<file path="src/rtl/sed_scan_ctrl_pkg.sv">
// Shared definitions for the SEDGA scan controller: FSM state encoding,
// synchroniser depth and the per-state drive pattern toward SEDGA.
package sed_scan_ctrl_pkg;

    localparam int SYNC_DEPTH = 2;

    typedef enum logic [2:0] {
        ST_OFF       = 3'd0,
        ST_IDLE      = 3'd1,
        ST_START     = 3'd2,
        ST_WAIT_DONE = 3'd3,
        ST_CHECK     = 3'd4
    } state_t;

    typedef struct packed {
        logic enable;
        logic start;
        logic frcerr;
        logic busy;
    } drive_t;

    // Output pattern registered alongside every state change, so the SEDGA
    // controls and BUSY always match the state being entered.
    function automatic drive_t drive_for(state_t s, logic st);
        drive_t d;
        d        = '0;
        d.enable = (s != ST_OFF);
        d.start  = (s == ST_START);
        d.busy   = (s == ST_START) || (s == ST_WAIT_DONE) || (s == ST_CHECK);
        d.frcerr = st && d.busy;
        return d;
    endfunction

endpackage

</file>
<file path="src/rtl/sed_scan_ctrl_sync.sv">
// Multi-flop synchroniser for the three asynchronous SEDGA status lines.
module sed_scan_ctrl_sync
    import sed_scan_ctrl_pkg::*;
(
    input  logic       clk,
    input  logic       rst,
    input  logic [2:0] d,
    output logic [2:0] q
);

    logic [SYNC_DEPTH-1:0][2:0] stages;

    always_ff @(posedge clk) begin
        if (rst) begin
            stages <= '0;
        end else begin
            stages <= {stages[SYNC_DEPTH-2:0], d};
        end
    end

    assign q = stages[SYNC_DEPTH-1];

endmodule

</file>
<file path="src/rtl/sed_scan_ctrl.sv">
// Scan controller for SEDGA: single, periodic and forced-error scans with
// timeout supervision, sticky error/timeout flags and a saturating error count.
module sed_scan_ctrl
    import sed_scan_ctrl_pkg::*;
#(
    parameter int SCAN_INTERVAL = 1024,
    parameter int SCAN_TIMEOUT  = 2000000,
    parameter int CHECK_CYCLES  = 4,
    parameter int ERR_CNT_W     = 8
) (
    input  logic                 CLK,
    input  logic                 RST,
    input  logic                 EN,
    input  logic                 AUTO,
    input  logic                 REQ,
    input  logic                 SELFTEST,
    input  logic                 CLR,
    input  logic                 SEDDONE,
    input  logic                 SEDINPROG,
    input  logic                 SEDERR,
    output logic                 SEDENABLE,
    output logic                 SEDSTART,
    output logic                 SEDFRCERR,
    output logic                 BUSY,
    output logic                 SCAN_OK,
    output logic                 ERR_FLAG,
    output logic [ERR_CNT_W-1:0] ERR_CNT,
    output logic                 TIMEOUT_FLAG,
    output logic                 ST_DONE,
    output logic                 ST_PASS,
    output logic [2:0]           dbg_state
);

    localparam int INT_W = (SCAN_INTERVAL > 0) ? $clog2(SCAN_INTERVAL + 1) : 1;
    localparam int TO_W  = (SCAN_TIMEOUT > 1)  ? $clog2(SCAN_TIMEOUT)      : 1;
    localparam int CHK_W = (CHECK_CYCLES > 1)  ? $clog2(CHECK_CYCLES)      : 1;

    localparam logic [INT_W-1:0] INT_LAST = INT_W'(SCAN_INTERVAL);
    localparam logic [TO_W-1:0]  TO_LAST  = TO_W'(SCAN_TIMEOUT - 1);
    localparam logic [CHK_W-1:0] CHK_LAST = CHK_W'(CHECK_CYCLES - 1);

    state_t             state;
    drive_t             drv;
    logic               st_mode;
    logic               prog_q;
    logic [INT_W-1:0]   int_cnt;
    logic [TO_W-1:0]    to_cnt;
    logic [CHK_W-1:0]   chk_cnt;
    logic [2:0]         sed_s;
    logic               done_s;
    logic               prog_s;
    logic               err_s;
    logic               start_scan;

    sed_scan_ctrl_sync u_sync (
        .clk (CLK),
        .rst (RST),
        .d   ({SEDERR, SEDINPROG, SEDDONE}),
        .q   (sed_s)
    );

    assign done_s = sed_s[0];
    assign prog_s = sed_s[1];
    assign err_s  = sed_s[2];

    assign start_scan = SELFTEST || REQ || (AUTO && (int_cnt == INT_LAST));

    assign SEDENABLE = drv.enable;
    assign SEDSTART  = drv.start;
    assign SEDFRCERR = drv.frcerr;
    assign BUSY      = drv.busy;
    assign dbg_state = state;

    always_ff @(posedge CLK) begin
        if (RST) begin
            state        <= ST_OFF;
            drv          <= '0;
            st_mode      <= 1'b0;
            prog_q       <= 1'b0;
            int_cnt      <= '0;
            to_cnt       <= '0;
            chk_cnt      <= '0;
            SCAN_OK      <= 1'b0;
            ERR_FLAG     <= 1'b0;
            ERR_CNT      <= '0;
            TIMEOUT_FLAG <= 1'b0;
            ST_DONE      <= 1'b0;
            ST_PASS      <= 1'b0;
        end else begin
            SCAN_OK <= 1'b0;
            ST_DONE <= 1'b0;
            prog_q  <= prog_s;

            // Later assignments in this block override the clear, so a flag
            // set in the same cycle as CLR survives.
            if (CLR) begin
                ERR_FLAG     <= 1'b0;
                ERR_CNT      <= '0;
                TIMEOUT_FLAG <= 1'b0;
            end

            if (!EN) begin
                state   <= ST_OFF;
                drv     <= drive_for(ST_OFF, 1'b0);
                st_mode <= 1'b0;
            end else begin
                case (state)
                    ST_OFF: begin
                        state <= ST_IDLE;
                        drv   <= drive_for(ST_IDLE, 1'b0);
                    end

                    ST_IDLE: begin
                        if (start_scan) begin
                            state   <= ST_START;
                            drv     <= drive_for(ST_START, SELFTEST);
                            st_mode <= SELFTEST;
                            int_cnt <= '0;
                            to_cnt  <= '0;
                        end else if (AUTO) begin
                            int_cnt <= int_cnt + 1'b1;
                        end
                    end

                    ST_START, ST_WAIT_DONE: begin
                        if (to_cnt == TO_LAST) begin
                            TIMEOUT_FLAG <= 1'b1;
                            state        <= ST_IDLE;
                            drv          <= drive_for(ST_IDLE, 1'b0);
                            st_mode      <= 1'b0;
                        end else begin
                            to_cnt <= to_cnt + 1'b1;
                            if (state == ST_START && prog_s) begin
                                state <= ST_WAIT_DONE;
                                drv   <= drive_for(ST_WAIT_DONE, st_mode);
                            end else if (state == ST_WAIT_DONE &&
                                         (done_s || (prog_q && !prog_s))) begin
                                state   <= ST_CHECK;
                                drv     <= drive_for(ST_CHECK, st_mode);
                                chk_cnt <= '0;
                            end
                        end
                    end

                    ST_CHECK: begin
                        if (chk_cnt == CHK_LAST) begin
                            state   <= ST_IDLE;
                            drv     <= drive_for(ST_IDLE, 1'b0);
                            st_mode <= 1'b0;
                            if (st_mode) begin
                                ST_DONE <= 1'b1;
                                ST_PASS <= err_s;
                            end else if (err_s) begin
                                ERR_FLAG <= 1'b1;
                                if (CLR) begin
                                    ERR_CNT <= ERR_CNT_W'(1);
                                end else if (!(&ERR_CNT)) begin
                                    ERR_CNT <= ERR_CNT + 1'b1;
                                end
                            end else begin
                                SCAN_OK <= 1'b1;
                            end
                        end else begin
                            chk_cnt <= chk_cnt + 1'b1;
                        end
                    end

                    default: begin
                        state   <= ST_OFF;
                        drv     <= drive_for(ST_OFF, 1'b0);
                        st_mode <= 1'b0;
                    end
                endcase
            end
        end
    end

endmodule

</file>
<file path="config.mk">
export PLATFORM = ihp-sg13g2
export DESIGN_NAME = sed_scan_ctrl
export DESIGN_NICKNAME = d
export VERILOG_FILES = /design/src/rtl/sed_scan_ctrl_pkg.sv /design/src/rtl/sed_scan_ctrl_sync.sv /design/src/rtl/sed_scan_ctrl.sv
export SDC_FILE = /design/constraint.sdc
export NUM_CORES = 1
export LEC_CHECK = 0
export BUFFER_PORTS_ARGS = -buffer_cell sg13g2_buf_2
export CAP_MARGIN = 5
export CORE_MARGIN = 25
export CORE_UTILIZATION = 53
export CTS_CLUSTER_DIAMETER = 40
export DETAILED_ROUTE_END_ITERATION = 8
export GPL_ROUTABILITY_DRIVEN = 0
export PLACE_DENSITY = 0.77
export SYNTH_ARGS = -nofsm -noshare
export SYNTH_HDL_FRONTEND = slang
export SYNTH_SLANG_ARGS = --single-unit
</file>
<file path="constraint.sdc">
create_clock -name CLK -period 1.6 [get_ports CLK]
set_clock_uncertainty 0.05 [all_clocks]
set_input_delay 0.08 -clock CLK [delete_from_list [all_inputs] [get_ports CLK]]
set_output_delay 0.08 -clock CLK [all_outputs]
set_load 0.01 [all_outputs]
</file>
==> run summary, run 1 <==
Final min period: 1560 ps
Final Max Slew Viols: 0
CTS buffer count: 17
initial antenna violation count: 0
cell count after synthesis: 362
Switch Pwr: 0.000531 W
P&R area growth vs syn: 27.3%
Clk pin slew, worst setup/hold paths: 30 ps
vias per cell: 5.78
combinational share of power: 5.3%
antenna-violating nets left: 0
RSZ-0062 raised after global routing: yes
final setup margin: 44.3 ps
first drt pass iteration count: 4
Worst Hold Slack: 46.8 ps
cell area after synthesis: 5990 um2
WL per Instance: 21.3 um
Arr. time, crit path: 1710 ps
Int Pwr: 0.00296 W
Relative slew margins: 89.5%
core box area: 10,800 um2
synthesized flop and latch total: 62
Slowest Stage Delay on Critical Path: 220 ps
Cell variety after synth: 34
global-route wire length before repair: 17.5 mm
Most common cell on crit path: buf_1
Syn Area/Cell: 16.6 um2
GRT Total Usage: 6.28%
# rows: 27
crit path capture type: flip-flop
vias in the first global route: 2,920
final wirelength: 11.0 mm
root buf cell: buf_4
Hold Path Class: input port to flip-flop
register area share after synthesis: 50.7%
n_taps: 0
crit path max-delay cell type: or4_1
Vias: 2,999
iteration-0 DRC count of the detailed router: 185
H-tree depth: 4
DR DRC count: 0
Die W: 156 um
final setup violation count: 0
max-fanout violation count: 1
initial core utilization: 55.6%
failing checks: fanout limit
fraction of layout cells with a size suffix above 1: 14.8%
f_max: 0.643 GHz
Tcrit/Tclk final: 97.2%
Peak VDD IR: 5.41 mV
Hold Violations, Final: 0
Ant. Diodes: 0
MaxCap Viol Count: 0
worst reg2reg setup slack: 40 ps
leak pwr: 242 nW
Req. time, crit path: 1750 ps
CTS tree: done
Sw Ratio: 15.2%
worst path cell trace: or4_1 > nor4_2 > a21o_1 > buf_1 > nand4_1 > buf_1 > nor3_2 > mux2_1
sequential group share of total power: 61.1%
worst slew pin tran: 264 ps
Congestion Overflow GR: 0
CTS Buffer Depth: 2
Ports: 30
CP Class: flip-flop to flip-flop
Yosys warnings: 1
DP Wirelength: 8.28 mm
die area: 24,400 um2
I/O Buffers: 29
Pwr per Cell Area: 457 nW/um2
fin nets: 529
Setup WS pre-CTS: -41.4 ps
largest net degree at the start of global routing: 17
clock insertion delay at the later pin of the skew report: 320 ps
Clock power frac: 33.6%
status: finished, violations left
Die Height: 156 um
Sink Count: 62
worst-path maximum fanout: 3
Setup crit start kind: flip-flop
## critical path, delay by kind of cell, from the launching register on
kind                   cells  cell delay (ps)
AND/OR/NAND/NOR            4              620
AO/OA/AOI/OAI              1              210
buffers and inverters      2              200
flip-flops                 1              190
multiplexers               1              170
## cells by family (layout without fill, tap and decap cells)
| group | after synthesis | in the layout | synth area share, % |
|---|---|---|---|
| AO/OA/AOI/OAI | 65 | 65 | 10.7 |
| XOR/XNOR | 16 | 16 | 3.88 |
| buffers and inverters | 31 | 127 | 3.91 |
| flip-flops | 62 | 62 | 50.7 |
| multiplexers | 4 | 4 | 1.21 |
| other | 1 | 62 | 0.121 |
| AND/OR/NAND/NOR | 183 | 183 | 29.5 |
## repair_timing
action,CTS,global route
endpoints found under the setup margin,13,21
hold endpoints to repair,10,0
pin swaps,2,17
resized for setup,0,16
hold buffers,7,0
setup buffers,1,20
## sequential cells by signal (all words and copies together) (netlist names)
name / cells
u_sync.q: 3
SEDFRCERR: 1
ST_PASS: 1
ST_DONE: 1
SEDENABLE: 1
dbg_state: 3
TIMEOUT_FLAG: 1
ERR_FLAG: 1
prog_q: 1
chk_cnt: 2
ERR_CNT: 8
u_sync.stages: 3
BUSY: 1
int_cnt: 11
SCAN_OK: 1
to_cnt: 21
SEDSTART: 1
st_mode: 1
## cell usage after synthesis (all sizes together)
cell type,n,share of area (%)
nor2,40,4.8
nand2b,7,1.1
nand4,20,3.6
and2,14,2.1
buf,14,2.4
or4,2,0.51
nand2,17,2.1
and4,6,1.5
and3,3,0.64
xnor2,10,2.4
nor3,16,2.5
or2,6,0.91
o21ai,22,3.3
a21o,8,1.7
mux2,4,1.2
nor4,12,2.7
nand3b,3,0.64
a22oi,3,0.54
xor2,6,1.5
or3,12,2.5
a21oi,31,4.9
inv,17,1.5
nand3,12,1.8
tiehi,1,0.12
a221oi,1,0.24
nor2b,13,2.0
dfrbpq,62,51
## layout make-up
cell class              count  area, um2
inverters                  17       92.5
clock inverters             2       10.9
clock buffers              17        392
tie cells                  62        450
repair buffers             91        894
multi-input cells         268       2730
flip-flops and latches     62       3050
fillers                   501       3150
## path summary, 6_finish.rpt
path,cells past startpoint,startpoint,end
worst min-delay path,5,REQ,int_cnt[1]$_SDFFE_PP0P_
worst max register to register,8,int_cnt[5]$_SDFFE_PP0P_,to_cnt[19]$_SDFFE_PP0P_
worst min register to register,1,u_sync.stages[0]$_SDFF_PP0_,u_sync.q[0]$_SDFF_PP0_
worst max-delay path,8,int_cnt[5]$_SDFFE_PP0P_,to_cnt[19]$_SDFFE_PP0P_
## placed cells by master (no fill, tap or decap), types with 5 or more instances in the layout
master	n
dfrbpq_1	55
and4_1	5
buf_1	42
xnor2_1	10
nor2b_1	13
nand2_1	17
buf_2	33
buf_8	21
o21ai_1	22
dlygate4sd3_1	7
a21o_1	8
xor2_1	6
nor3_1	14
buf_4	5
nand2b_1	7
nand3_1	12
or2_1	6
and2_1	14
inv_1	19
nor4_1	8
or3_1	12
dfrbpq_2	7
nor2_1	39
tiehi	62
a21oi_1	29
nand4_1	20
## per-layer routing
metal	track usage [%]	wire length, um	vias up
Metal5	0	0	-
Metal4	0.0377	566	0
Metal3	9.21	4470	94
Metal2	16.7	6000	1318
Metal1	-	-	1587
## through the flow
stage          utilization [%]  std cells  TNS (ps)  instance area (um2)  total power [W]
6_report                  70.7        519         0                 7620          0.00349
5_1_grt                   70.7        519      -129                 7620          0.00360
4_1_cts                   68.5        499         0                 7380          0.00349
3_5_place_dp              63.6        472      -325                 6850          0.00230
3_3_place_gp              63.6        472         0                 6850          0.00230
2_1_floorplan                -        423         0                 6430          0.00225
## power groups by stage
stage          combinational [W]  sequential, W  clock [W]
2_1_floorplan           0.000104        0.00215          0
3_3_place_gp            0.000152        0.00215          0
3_5_place_dp            0.000155        0.00215          0
4_1_cts                 0.000167        0.00213    0.00120
5_1_grt                 0.000207        0.00213    0.00127
6_report                0.000186        0.00213    0.00117
Note: power is estimated with default switching activity, not from simulation.
==> inputs of run 2 (changes only) <==
CORE_UTILIZATION = 54   (was 53)
PLACE_DENSITY = 0.78   (was 0.77)
SYNTH_HIERARCHICAL = 1   (was unset)
==> run 2 against run 1 <==
Against the previous run: the flow still finishes with violations (fanout limit); hold slack got worse by 12 ps; synthesized cell count shrank 0.55%; sequential power barely moved; sequential cell count unchanged; die area decreased by 0.39%; synthesized area up 1.3%; sequential share of layout area rose by 1.6 points; first-iteration DRC count shrank 15%; combinational power down 22%; register-to-register slack improved by 20 ps; cell area shrank 4.2%; critical path type unchanged; critical endpoint is now to_cnt[2]$_SDFFE_PP0P_; largest cell class unchanged.
==> run summary, run 2 <==
synthesized flop and latch total: 62
Metal3 WL: 4.32 mm
area share of the largest cell type after synthesis: 50.0%
Hold Violations, Final: 0
CTS buffer count: 17
initial core utilization: 56.6%
leak pwr: 247 nW
Final Instance Count excl. Fillers: 489
worst-path maximum fanout: 5
worst slew pin tran: 280 ps
die area: 24,300 um2
status: finished, violations left
Req. time, crit path: 1750 ps
first drt pass iteration count: 4
Metal3 usage: 9.15%
crit path capture type: flip-flop
worst r2r path cells: 7
global-route wire length before repair: 17.0 mm
Final min period: 1530 ps
root buf cell: buf_4
Tot Pwr: 0.00345 W
Congestion Overflow GR: 0
register area share after synthesis: 50.0%
Peak VDD IR: 3.90 mV
failing checks: fanout limit
Syn Area/Cell: 16.9 um2
CP Class: flip-flop to flip-flop
vias per cell: 5.87
fin nets: 499
iteration-0 DRC count of the detailed router: 158
Die W: 156 um
Yosys warnings: 4
biggest regs: to_cnt (21), int_cnt (11), ERR_CNT (8)
Ant. Diodes: 0
GRT Total Usage: 6.17%
Reg with most FFs: to_cnt
worst flop-to-flop path endpoint: to_cnt[2]$_SDFFE_PP0P_
# rows: 27
DR DRC count: 0
f_max: 0.653 GHz
CTS tree: done
Ports: 30
largest net degree at the start of global routing: 17
most frequent cells in the layout: dfrbpq_1 (62), tiehi (62), buf_2 (34)
MaxCap Viol Count: 0
Relative slew margins: 88.8%
Placed Cells: 462
Sink Count: 62
Die Height: 156 um
vias in the first global route: 2,830
core box area: 10,700 um2
post-synth top area cell: dfrbpq_1
Post-synth top flop: dfrbpq_1
Hold Path Class: input port to flip-flop
final wirelength: 10.6 mm
Arr. time, crit path: 1680 ps
max-fanout violation count: 1
commonest cells in the netlist: dfrbpq_1 (62), a21oi_1 (31), nor2_1 (30)
H-tree depth: 4
DP Wirelength: 8.02 mm
Tcrit/Tclk final: 95.7%
R2R Path Start: int_cnt[0]$_SDFFE_PP0P_
CP Capture Point: to_cnt[2]$_SDFFE_PP0P_
initial antenna violation count: 0
Final Max Slew Viols: 0
Clk pin slew, worst setup/hold paths: 30 ps
clock insertion delay at the later pin of the skew report: 330 ps
cell count after synthesis: 360
Metal4 wire len: 518 um
WL per Instance: 21.8 um
I/O Buffers: 29
ranking of synthesized cells by area: dfrbpq_1 (50%), a21oi_1 (4.6%), nor2_1 (3.6%)
Pwr per Cell Area: 472 nW/um2
Vias: 2,870
cell area after synthesis: 6070 um2
n_taps: 0
most numerous cell in the Yosys netlist: dfrbpq_1
CTS Buffer Depth: 2
Cell variety after synth: 34
fraction of layout cells with a size suffix above 1: 13.3%
final setup violation count: 0
Critical path origin: int_cnt[0]$_SDFFE_PP0P_
Metal4 Use GR: 0.189%
DRT Metal2 WL: 5.80 mm
gr busiest metal: Metal2
antenna-violating nets left: 0
Metal2 Resource Use GR: 16.2%
max reg flops: 21
Setup crit start kind: flip-flop
worst reg2reg setup slack: 70 ps
P&R area growth vs syn: 20.4%
## run 2: cell types whose count changed after synthesis, sizes merged, moves of 3 or more
cell,previous run,this run
and3,3,7
and2,14,9
buf,14,18
nor3,16,8
a22oi,3,0
a21o,8,5
nand3,12,19
nor2,40,30
nor4,12,15
nand2,17,20
inv,17,14
nand2b,7,14
## run 2: critical path, stage by stage, from the launching register on
cell and delay (ps):
dfrbpq_1 210, or4_1 240, nor4_2 160, a21o_2 200
buf_1 140, nand4_1 160, or3_1 160, a21oi_1 90
## run 2: worst min path at each step
stage | endpoint | depth (start not counted) | slack [ps] | start
finish | st_mode$_SDFFE_PP0P_ | 4 | 30 | SELFTEST
global route | st_mode$_SDFFE_PP0P_ | 4 | 10 | SELFTEST
CTS | st_mode$_SDFFE_PP0P_ | 4 | 3 | SELFTEST
detailed placement | u_sync/stages[1]$_SDFF_PP0_ | 2 | 190 | SEDINPROG
global placement | u_sync/stages[0]$_SDFF_PP0_ | 2 | 180 | SEDDONE
floorplan | u_sync/q[0]$_SDFF_PP0_ | 1 | 80 | RST
## run 2: area by class of cell
cell class	instances	area, um2
clock buffers	17	392
clock inverters	2	10.9
fillers	536	3420
inverters	14	76.2
multi-input cells	264	2740
flip-flops and latches	62	3040
tie cells	62	450
repair buffers	68	601
## run 2: routing by layer
metal | vias up | share of wire [%]
Metal5 | - | 0
Metal4 | 0 | 4.9
Metal3 | 99 | 41
Metal2 | 1252 | 55
Metal1 | 1519 | -
## run 2: cell families after synthesis
logic type,Yosys count,synth area share (%)
AO/OA/AOI/OAI,61,9.78
XOR/XNOR,15,3.59
other,2,0.239
flip-flops,62,50.0
buffers and inverters,32,4.96
AND/OR/NAND/NOR,184,30.2
multiplexers,4,1.20
## run 2: timing repair
| item | in CTS | in global routing |
|---|---|---|
| endpoints found under the setup margin | 4 | 21 |
| pin swaps | 0 | 3 |
| hold buffers | 5 | 0 |
| setup buffers | 0 | 3 |
| endpoints found under the hold margin | 13 | 0 |
| gates resized for setup | 2 | 5 |
## run 2: report_power, final
part	switching, W	internal [W]
Combinational	0.0000926	0.0000522
Clock	0.000425	0.000755
Sequential	0.00000888	0.00212
Total	0.000526	0.00292
## run 2: through the flow
stage               setup TNS [ps]  hold slack (ps)  utilization (%)  area [um2]  worst slack [ps]
floorplan                        0             82.8                -        6500               201
CTS                              0             3.31             67.6        7260              31.9
global route                 -23.2             12.1             68.1        7310             -10.4
detailed placement           -13.8              187             63.1        6770             -13.8
finish                           0             34.5             68.1        7310              68.8
global placement                 0              184             63.1        6770              21.3
==> inputs of run 3 (changes only) <==
PLACE_DENSITY = unset   (was 0.78)
PLACE_DENSITY_LB_ADDON = 0.12   (was unset)
SETUP_SLACK_MARGIN = 0.5   (was unset)
==> run 3 against run 2 <==
Against the previous run: the run still ends with fanout limit unresolved; total power up 6.2%; cell count up 15%; routed wire length up 18%; core utilization up 10 points; sequential cell count unchanged; first-iteration DRC count up 87%; register-to-register slack better by 70 ps; via count up 14%; combinational power up 48%; highest routed layer is now Metal5.
==> run summary, run 3 (synthesis gave the netlist of run 2 again) <==
commonest non-fill, non-tap cell in the layout: buf_1
Hold Path Class: input port to flip-flop
CTS Buffer Depth: 2
R2R Path Start: to_cnt[3]$_SDFFE_PP0P_
vias in the first global route: 3,102
Tcrit/Tclk final: 91.1%
Hold Violations, Final: 0
Vias: 3,275
CTS tree: done
DR DRC count: 0
H-tree depth: 4
antenna-violating nets left: 0
DRT Metal2 WL: 6.86 mm
Congestion Overflow GR: 0
first drt pass iteration count: 4
clock insertion delay at the later pin of the skew report: 330 ps
fraction of layout cells with a size suffix above 1: 25.5%
Setup crit start kind: flip-flop
failing checks: fanout limit
Sink Count: 62
Arr. time, crit path: 1620 ps
root buf cell: buf_4
Finished Cell Area: 8400 um2
DP Wirelength: 7.80 mm
Die Height: 156 um
max reg flops: 21
worst slew pin tran: 243 ps
worst-path maximum fanout: 8
Pwr per Cell Area: 436 nW/um2
CP Class: flip-flop to flip-flop
worst flop-to-flop path endpoint: SEDFRCERR$_SDFFE_PP0P_
worst hold path depth: 4
worst r2r path cells: 8
most frequent cells in the layout: buf_1 (72), tiehi (62), dfrbpq_1 (41), buf_2 (41), buf_8 (28)
P&R area growth vs syn: 38.4%
Final min period: 1460 ps
Fin Setup TNS: 0 ps
n_taps: 0
fin nets: 558
global-route wire length before repair: 18.9 mm
leak pwr: 208 nW
Ant. Diodes: 0
Die W: 156 um
I/O Buffers: 29
Req. time, crit path: 1760 ps
RSZ-0062 raised after global routing: yes
final wirelength: 12.5 mm
dpl cell area: 6840 um2
initial core utilization: 56.6%
max-fanout violation count: 1
f_max: 0.686 GHz
hold_sp: SELFTEST
Placed Cells: 459
Final Max Slew Viols: 0
CTS buffer count: 17
Peak VDD IR: 3.55 mV
die area: 24,300 um2
MaxCap Viol Count: 0
crit path capture type: flip-flop
WL per Instance: 22.3 um
final setup violation count: 0
status: finished, violations left
Metal3 WL: 5.06 mm
biggest regs: to_cnt (21), int_cnt (11), ERR_CNT (8)
iteration-0 DRC count of the detailed router: 296
Tot Pwr: 0.00367 W
Metal4 wire len: 601 um
Ports: 30
largest net degree at the start of global routing: 17
Hold Path End: st_mode$_SDFFE_PP0P_
fillers: 422
Final Instance Count excl. Fillers: 561
Reg with most FFs: to_cnt
Clk pin slew, worst setup/hold paths: 30 ps
# rows: 27
core box area: 10,700 um2
worst reg2reg setup slack: 140 ps
GRT Total Usage: 6.77%
Relative slew margins: 90.3%
initial antenna violation count: 0
vias per cell: 5.84
## run 3: repair_timing
item | in CTS | in global routing
gates resized for setup | 47 | 38
gates cloned | 0 | 0
setup buffers | 41 | 23
pin swaps | 29 | 41
setup endpoints to repair | 51 | 52
endpoints found under the hold margin | 12 | 0
hold buffers | 6 | 0
## run 3: power by group
group / switching, W / total (W) / internal [W]
logic: 0.000110 / 0.000215 / 0.000105
registers: 0.00000937 / 0.00213 / 0.00212
clock network: 0.000474 / 0.00132 / 0.000847
total: 0.000593 / 0.00367 / 0.00307
## run 3: how the worst max path moves through the flow
stage / start / end / slack [ps]
2_1_floorplan: int_cnt[0]$_SDFFE_PP0P_ / to_cnt[13]$_SDFFE_PP0P_ / 250
3_3_place_gp: to_cnt[10]$_SDFFE_PP0P_ / to_cnt[10]$_SDFFE_PP0P_ / 90
3_5_place_dp: int_cnt[2]$_SDFFE_PP0P_ / to_cnt[13]$_SDFFE_PP0P_ / 70
4_1_cts: to_cnt[9]$_SDFFE_PP0P_ / SEDFRCERR$_SDFFE_PP0P_ / 140
5_1_grt: to_cnt[0]$_SDFFE_PP0P_ / SEDFRCERR$_SDFFE_PP0P_ / 50
6_report: to_cnt[3]$_SDFFE_PP0P_ / SEDFRCERR$_SDFFE_PP0P_ / 140
## run 3: cell type report
cell class | count | area [um2] | area share (%)
clock buffers | 30 | 486 | 5.79
clock inverters | 2 | 10.9 | 0.130
inverters | 14 | 78.0 | 0.929
multi-input cells | 264 | 2900 | 34.5
flip-flops and latches | 62 | 3080 | 36.6
tie cells | 62 | 450 | 5.36
repair buffers | 127 | 1400 | 16.7
## run 3: through the flow
stage	util [%]	setup slack, ps	hold slack [ps]
floorplan	-	248	82.8
global placement	63.7	85.1	184
detailed placement	63.7	65.1	185
CTS	74.7	144	6.43
global route	78.3	53.6	20.1
finish	78.3	142	21.4
## run 3: metal layers
layer | track usage (%) | vias up | part of all wire, %
Metal3 | 10.3 | 115 | 40
Metal1 | - | 1654 | -
Metal5 | 0 | - | 0.096
Metal4 | 0 | 2 | 4.8
Metal2 | 17.6 | 1504 | 55
## run 3: critical path: stages (launching register included)
cell	delay, ps
dfrbpq_1	210
and4_1	230
and3_2	190
nand3_1	80
buf_4	110
a221oi_1	140
buf_2	150
and3_1	150
nor3_2	30
